### src/rtl/imem_arbiter_if.sv
// Fetch and loader request/response bundle shared with the instruction-memory arbiter.
// The arbiter takes the slave side; fetch unit and loader/debug master drive the master side.
interface imem_arbiter_if #(
  parameter int ADDR_W = 32,
  parameter int DATA_W = 32
);
  logic              f_ren;
  logic [ADDR_W-1:0] f_addr0;
  logic [ADDR_W-1:0] f_addr1;
  logic              f_stall;
  logic              f_rvalid;
  logic [DATA_W-1:0] f_rdata0;
  logic [DATA_W-1:0] f_rdata1;
  logic              ld_req;
  logic              ld_we;
  logic [ADDR_W-1:0] ld_addr;
  logic [DATA_W-1:0] ld_wdata;
  logic              ld_gnt;
  logic              ld_rvalid;
  logic [DATA_W-1:0] ld_rdata;

  modport slave (
    input  f_ren, f_addr0, f_addr1, ld_req, ld_we, ld_addr, ld_wdata,
    output f_stall, f_rvalid, f_rdata0, f_rdata1, ld_gnt, ld_rvalid, ld_rdata
  );

  modport master (
    output f_ren, f_addr0, f_addr1, ld_req, ld_we, ld_addr, ld_wdata,
    input  f_stall, f_rvalid, f_rdata0, f_rdata1, ld_gnt, ld_rvalid, ld_rdata
  );
endinterface

### src/rtl/imem_arbiter.sv
// Shares the dual-port instruction BRAM between fetch (priority) and a loader/debug master,
// bounding loader starvation with a wait counter and loader occupancy with a burst limit.
module imem_arbiter #(
  parameter int ADDR_W    = 32,
  parameter int DATA_W    = 32,
  parameter int MAX_WAIT  = 4,
  parameter int BURST_MAX = 8
) (
  input  logic              clk,
  input  logic              reset,
  imem_arbiter_if.slave     bus,
  output logic              mem_en,
  output logic              mem_we,
  output logic [ADDR_W-1:0] mem_addr0,
  output logic [ADDR_W-1:0] mem_addr1,
  output logic [DATA_W-1:0] mem_wdata,
  input  logic [DATA_W-1:0] mem_rdata0,
  input  logic [DATA_W-1:0] mem_rdata1
);
  localparam int WAIT_W  = $clog2(MAX_WAIT + 1);
  localparam int BURST_W = $clog2(BURST_MAX + 1);
  localparam logic [WAIT_W-1:0]  WAIT_LIMIT_C  = WAIT_W'(MAX_WAIT);
  localparam logic [BURST_W-1:0] BURST_LIMIT_C = BURST_W'(BURST_MAX);

  typedef enum logic {OWN_FETCH = 1'b0, OWN_LOAD = 1'b1} owner_t;

  owner_t             owner_r;
  logic [WAIT_W-1:0]  wait_cnt_r;
  logic [BURST_W-1:0] burst_cnt_r;
  logic               f_rvalid_r;
  logic               ld_rvalid_r;
  logic               ld_gnt_s;
  logic               f_stall_s;
  logic               f_acc_s;

  // Grant decision: fetch wins unless the loader has waited out MAX_WAIT or already owns the port.
  always_comb begin
    ld_gnt_s  = 1'b0;
    f_stall_s = 1'b1;
    if (!reset) begin
      ld_gnt_s  = 1'b0;
      f_stall_s = 1'b1;
    end else if (owner_r == OWN_LOAD) begin
      ld_gnt_s  = bus.ld_req && (burst_cnt_r < BURST_LIMIT_C);
      f_stall_s = bus.f_ren && ld_gnt_s;
    end else begin
      ld_gnt_s  = bus.ld_req && (!bus.f_ren || (wait_cnt_r == WAIT_LIMIT_C));
      f_stall_s = bus.f_ren && ld_gnt_s;
    end
    f_acc_s = bus.f_ren && !f_stall_s;
  end

  // BRAM port mux; idle cycles still present fetch addresses so they never toggle needlessly.
  always_comb begin
    mem_en    = 1'b0;
    mem_we    = 1'b0;
    mem_addr0 = bus.f_addr0;
    mem_addr1 = bus.f_addr1;
    mem_wdata = bus.ld_wdata;
    if (ld_gnt_s) begin
      mem_en    = 1'b1;
      mem_we    = bus.ld_we;
      mem_addr0 = bus.ld_addr;
      mem_addr1 = bus.ld_addr;
    end else if (f_acc_s) begin
      mem_en    = 1'b1;
      mem_we    = 1'b0;
    end else begin
      mem_en    = 1'b0;
      mem_we    = 1'b0;
    end
  end

  // Ownership, starvation/burst counters and read-return flags.
  always_ff @(posedge clk) begin
    if (!reset) begin
      owner_r     <= OWN_FETCH;
      wait_cnt_r  <= '0;
      burst_cnt_r <= '0;
      f_rvalid_r  <= 1'b0;
      ld_rvalid_r <= 1'b0;
    end else begin
      f_rvalid_r  <= f_acc_s;
      ld_rvalid_r <= ld_gnt_s && !bus.ld_we;
      case (owner_r)
        OWN_FETCH: begin
          if (ld_gnt_s) begin
            owner_r     <= OWN_LOAD;
            burst_cnt_r <= BURST_W'(1);
            wait_cnt_r  <= '0;
          end else if (bus.ld_req) begin
            if (wait_cnt_r != WAIT_LIMIT_C) begin
              wait_cnt_r <= wait_cnt_r + WAIT_W'(1);
            end else begin
              wait_cnt_r <= wait_cnt_r;
            end
          end else begin
            wait_cnt_r <= '0;
          end
        end
        OWN_LOAD: begin
          // Loader releases on idle or burst exhaustion; fetch owns this very cycle.
          if (ld_gnt_s) begin
            burst_cnt_r <= burst_cnt_r + BURST_W'(1);
          end else begin
            owner_r     <= OWN_FETCH;
            burst_cnt_r <= '0;
            wait_cnt_r  <= '0;
          end
        end
        default: begin
          owner_r     <= OWN_FETCH;
          burst_cnt_r <= '0;
          wait_cnt_r  <= '0;
        end
      endcase
    end
  end

  assign bus.f_stall   = f_stall_s;
  assign bus.ld_gnt    = ld_gnt_s;
  assign bus.f_rvalid  = f_rvalid_r;
  assign bus.ld_rvalid = ld_rvalid_r;
  assign bus.f_rdata0  = mem_rdata0;
  assign bus.f_rdata1  = mem_rdata1;
  assign bus.ld_rdata  = mem_rdata0;
endmodule

### src/flat_wrapper.sv
// flat-port wrapper written by rule: the top's interface ports become plain ports
module imem_arbiter_flat 
#(
  parameter int ADDR_W    = 32,
  parameter int DATA_W    = 32,
  parameter int MAX_WAIT  = 4,
  parameter int BURST_MAX = 8
)
  (clk, reset, mem_en, mem_we, mem_addr0, mem_addr1, mem_wdata, mem_rdata0, mem_rdata1, bus_f_ren, bus_f_addr0, bus_f_addr1, bus_ld_req, bus_ld_we, bus_ld_addr, bus_ld_wdata, bus_f_stall, bus_f_rvalid, bus_f_rdata0, bus_f_rdata1, bus_ld_gnt, bus_ld_rvalid, bus_ld_rdata);
  imem_arbiter_if #(.ADDR_W(ADDR_W), .DATA_W(DATA_W)) bus_i ();
  input  logic clk;
  input  logic reset;
  output logic mem_en;
  output logic mem_we;
  output logic [ADDR_W-1:0] mem_addr0;
  output logic [ADDR_W-1:0] mem_addr1;
  output logic [DATA_W-1:0] mem_wdata;
  input  logic [DATA_W-1:0] mem_rdata0;
  input  logic [DATA_W-1:0] mem_rdata1;
  input wire logic [$bits(bus_i.f_ren)-1:0] bus_f_ren;
  input wire logic [$bits(bus_i.f_addr0)-1:0] bus_f_addr0;
  input wire logic [$bits(bus_i.f_addr1)-1:0] bus_f_addr1;
  input wire logic [$bits(bus_i.ld_req)-1:0] bus_ld_req;
  input wire logic [$bits(bus_i.ld_we)-1:0] bus_ld_we;
  input wire logic [$bits(bus_i.ld_addr)-1:0] bus_ld_addr;
  input wire logic [$bits(bus_i.ld_wdata)-1:0] bus_ld_wdata;
  output wire logic [$bits(bus_i.f_stall)-1:0] bus_f_stall;
  output wire logic [$bits(bus_i.f_rvalid)-1:0] bus_f_rvalid;
  output wire logic [$bits(bus_i.f_rdata0)-1:0] bus_f_rdata0;
  output wire logic [$bits(bus_i.f_rdata1)-1:0] bus_f_rdata1;
  output wire logic [$bits(bus_i.ld_gnt)-1:0] bus_ld_gnt;
  output wire logic [$bits(bus_i.ld_rvalid)-1:0] bus_ld_rvalid;
  output wire logic [$bits(bus_i.ld_rdata)-1:0] bus_ld_rdata;
  assign bus_i.f_ren = bus_f_ren;
  assign bus_i.f_addr0 = bus_f_addr0;
  assign bus_i.f_addr1 = bus_f_addr1;
  assign bus_i.ld_req = bus_ld_req;
  assign bus_i.ld_we = bus_ld_we;
  assign bus_i.ld_addr = bus_ld_addr;
  assign bus_i.ld_wdata = bus_ld_wdata;
  assign bus_f_stall = bus_i.f_stall;
  assign bus_f_rvalid = bus_i.f_rvalid;
  assign bus_f_rdata0 = bus_i.f_rdata0;
  assign bus_f_rdata1 = bus_i.f_rdata1;
  assign bus_ld_gnt = bus_i.ld_gnt;
  assign bus_ld_rvalid = bus_i.ld_rvalid;
  assign bus_ld_rdata = bus_i.ld_rdata;
  imem_arbiter #(.ADDR_W(ADDR_W), .DATA_W(DATA_W), .MAX_WAIT(MAX_WAIT), .BURST_MAX(BURST_MAX)) u_core (.clk(clk), .reset(reset), .bus(bus_i), .mem_en(mem_en), .mem_we(mem_we), .mem_addr0(mem_addr0), .mem_addr1(mem_addr1), .mem_wdata(mem_wdata), .mem_rdata0(mem_rdata0), .mem_rdata1(mem_rdata1));
endmodule
### config.mk
export PLATFORM = asap7
export DESIGN_NAME = imem_arbiter_flat
export DESIGN_NICKNAME = d
export VERILOG_FILES = /design/src/rtl/imem_arbiter_if.sv /design/src/rtl/imem_arbiter.sv /design/src/flat_wrapper.sv
export SDC_FILE = /design/constraint.sdc
export NUM_CORES = 1
export LEC_CHECK = 0
export BUFFER_PORTS_ARGS = -buffer_cell BUFx4_ASAP7_75t_R
export CORE_MARGIN = 2
export CORE_UTILIZATION = 27
export CORNER = WC
export DETAILED_ROUTE_END_ITERATION = 8
export GPL_TIMING_DRIVEN = 0
export PLACE_DENSITY_LB_ADDON = 0.08
export SLEW_MARGIN = 20
export SYNTH_ARGS = -nofsm -noshare
export SYNTH_HDL_FRONTEND = slang
export SYNTH_SLANG_ARGS = --single-unit
### constraint.sdc
# times in ps, capacitances in fF
create_clock -name clk -period 370 [get_ports clk]
set_input_delay 37 -clock clk [delete_from_list [all_inputs] [get_ports clk]]
set_output_delay 37 -clock clk [all_outputs]
set_load 2 [all_outputs]
==> results.yml <==
status:
  violations: "negative setup slack"
  status: "finished with violations"
pwr:
  p_per_area_nw_per_um2: 3130
  vdd_drop_max_uv: 1236
  p_seq_share_pct: 12.9
  power.leakage_nw: 992.8
  power.total_w: 0.0002065
  switching_share_pct: 32.59
  p_int_w: 0.0001382
  switchingPower_w: 0.00006730
  power_frac_clock_pct: 7.2
  p_comb_share_pct: 79.9
worst_setup_path:
  crit_fanout: 6
  r2r_start: "u_core.owner_r"
  start_kind: "register"
  cp-end-kind: "output pin"
  cp_common_cell: "BUFx6f"
  slowest_delay_ps: 83
  cp.required_ps: 333
  startpoint: "u_core.owner_r"
  crit_path_cell_trace: "BUFx6f > NAND2x2 > AO21x1 > BUFx6f > NAND2x2 > BUFx12f > BUFx6f > AO21x1 > BUFx6f"
  cp_data_arrival_time_ps: 417
  critical_path_class: "reg -> out"
  slowest_stage: "DFFHQNx1"
  cp_top_family: "buffers and inverters"
  cp_num_buf_inv: 5
yosys:
  synth.yosys.seq_area_share_pct: 10.22
  synthTopCellsByArea: "BUFx2 35%, AO21x1 16%, AND3x1 10%"
  ys_ff_latch: 10
  avgSynthCellArea_um2: 0.09199
  syn_inst: 310
  ys.warnings.count: 1
  yosys.area.top_type: "BUFx2"
  yosys.area.top_type_share_pct: 35.28
  syn_area_um2: 28.52
  synth_cell_types: 27
  synth_nets: 507
floorplanning:
  num_rows: 37
  die_h_um: 14.28
  io_pins: 395
  core_area_um2: 102.0
  die_x_um: 14.28
  initial_utilization_pct: 27.97
  fp.dieArea_um2: 203.8
drt:
  vias: 4036
  wirelength_mm: 2.063
  drt-pass1-iter-count: 3
  drt_iter0_markers: 60
  viasPerCell: 5.717
  ant_nets: 0
  wl_per_cell_um: 2.922
  drc: 0
finish:
  n_antenna_cell: 0
  final_common_cell: "BUFx4"
  area_delta_synth_final_pct: 131.3
  final_cell_mix: "239 x BUFx4, 147 x BUFx2, 52 x AO21x1, 44 x BUFx6f, 34 x AND3x1"
  design_area_um2: 65.97
  n_fill_cell: 572
  final_layout_size_suffix_gt1_share_pct: 80.54
  utilization_pct: 64.71
  nets: 831
global_route:
  grt_use_total_pct: 11.73
  grt_pass1_wl_mm: 2.904
  globalRoute.totalOverflow: 0
  grt_pass1_vias: 4028
  grt_max_degree: 11
worst_hold_path:
  hold_path.class: "in -> reg"
  hold_path_startpoint: "bus_f_ren"
sta:
  fmax_ghz: 2.203
  hold_viol_final: 0
  worst_pin_slew_ps: 70.37
  fin_crit_ps: 454.0
  finClkSkew_ps: 3.311
  tns_ps: -5132
  report.final.slew_viol_count: 0
  slew_headroom_pct: 78.01
  rsz0062_at_grt: "yes"
  setup_slack_ps: -83.99
  min_period_over_period_pct: 122.7
  setup_viol: 68
placement:
  placed_cell_area_um2: 61.09
  portBuffers: 298
  place_congestion: 0.6143
  place_worst_setup_slack_ps: -61.32
  dpl.hpwl_mm: 1.904
cts:
  clk_latency_ps: 58
  clk_path_buf_depth: 2
  cts_tree: "built"
  clkTransAtPathRegs_ps: 30
  h-tree-depth: 1
  clock-sinks: 10
  cts-root-buf: "BUFx2"
  cts_buffers: 3
flow_run:
  maxCapViolCount: 0
## per-layer routing
layer  vias up  routed length [um]  global-route usage [%]
M2        1778                 518                   16.12
M7           -                   0                       0
M3         506                 757                   19.38
M1        1557                   -                       -
M5           4                 252                   7.998
M6           4                   5                  0.2939
M4         187                 529                   15.71
## flip-flops by register name, summed over array words and instances (netlist names)
name	flops
u_core.burst_cnt_r	4
u_core.wait_cnt_r	3
u_core.owner_r	1
u_core.bus.f_rvalid	1
u_core.bus.ld_rvalid	1
## per-stage QoR
| stage | hold slack [ps] | cells |
|---|---|---|
| after detailed placement | 66.75 | 682 |
| after floorplan | 31.89 | 310 |
| final | 21.07 | 706 |
| after CTS | 19.72 | 706 |
| after global routing | 19.35 | 706 |
| after global placement | 65.98 | 682 |
## final timing paths
path	slack [ps]	end	depth (start not counted)
max	-84	mem_addr1[24]	9
min reg2reg	103	u_core.burst_cnt_r[3]	2
min	21	u_core.bus.f_rvalid	2
max reg2reg	9	u_core.burst_cnt_r[2]	7
## synth_stat cells
cell type	count
BUFx2	138
AO21x1	52
AND3x1	34
AO21x2	18
INVx1	11
DFFHQNx1	10
OA211x2	6
BUFx3	5
AOI21x1	3
BUFx12f	3
NOR2x1	3
OA21x2	3
OR3x1	3
AND2x2	2
AND4x1	2
AO221x1	2
AO32x1	2
BUFx6f	2
NAND2x1	2
NAND2x2	2
AND2x4	1
BUFx4f	1
INVx4	1
OA31x2	1
OAI21x1	1
OR2x2	1
XOR2x2	1
## what timing repair did
action / in CTS / in global routing
hold buffers: 1 / 0
resized for setup: 118 / 11
cloned: 4 / 0
hold endpoints to repair: 1 / 0
setup buffers: 17 / 2
pin swaps: 31 / 12
endpoints found under the setup margin: 68 / 72
## worst register-to-register path: stages, from the launching register on
cell and delay, ps:
DFFHQNx1 83, BUFx6f 35, BUFx2 41, INVx1 18
AND4x2 61, AO221x1 43, OA211x2 38, BUFx2 26
## area by class of cell
class / instances / area (um2) / area share, %
plain buffers: 148 / 11.94 / 18.10
well taps: 74 / 2.158 / 3.271
multi-input cells: 139 / 13.36 / 20.24
repair buffers: 320 / 34.79 / 52.73
flip-flops and latches: 10 / 2.916 / 4.420
inverters: 12 / 0.5978 / 0.9061
clock buffers: 3 / 0.2187 / 0.3315
## power groups by stage
| stage | Clock [W] | Combinational [W] | Sequential [W] |
|---|---|---|---|
| floorplan | 0 | 0.0000670 | 0.0000277 |
| detailed placement | 0 | 0.000151 | 0.0000277 |
| finish | 0.0000149 | 0.000165 | 0.0000266 |
| global route | 0.0000159 | 0.000171 | 0.0000266 |
| global placement | 0 | 0.000151 | 0.0000277 |
| CTS | 0.0000152 | 0.000166 | 0.0000266 |
## logic make-up (layout without fill, tap and decap cells)
group,count (synthesis),after routing,synth area share [%]
buffers and inverters,161,483,43.00
XOR/XNOR,1,1,0.5624
flip-flops,10,10,10.22
AND/OR/NAND/NOR,50,50,16.05
AO/OA/AOI/OAI,88,88,30.16
Power figures use the tool's default switching activity.
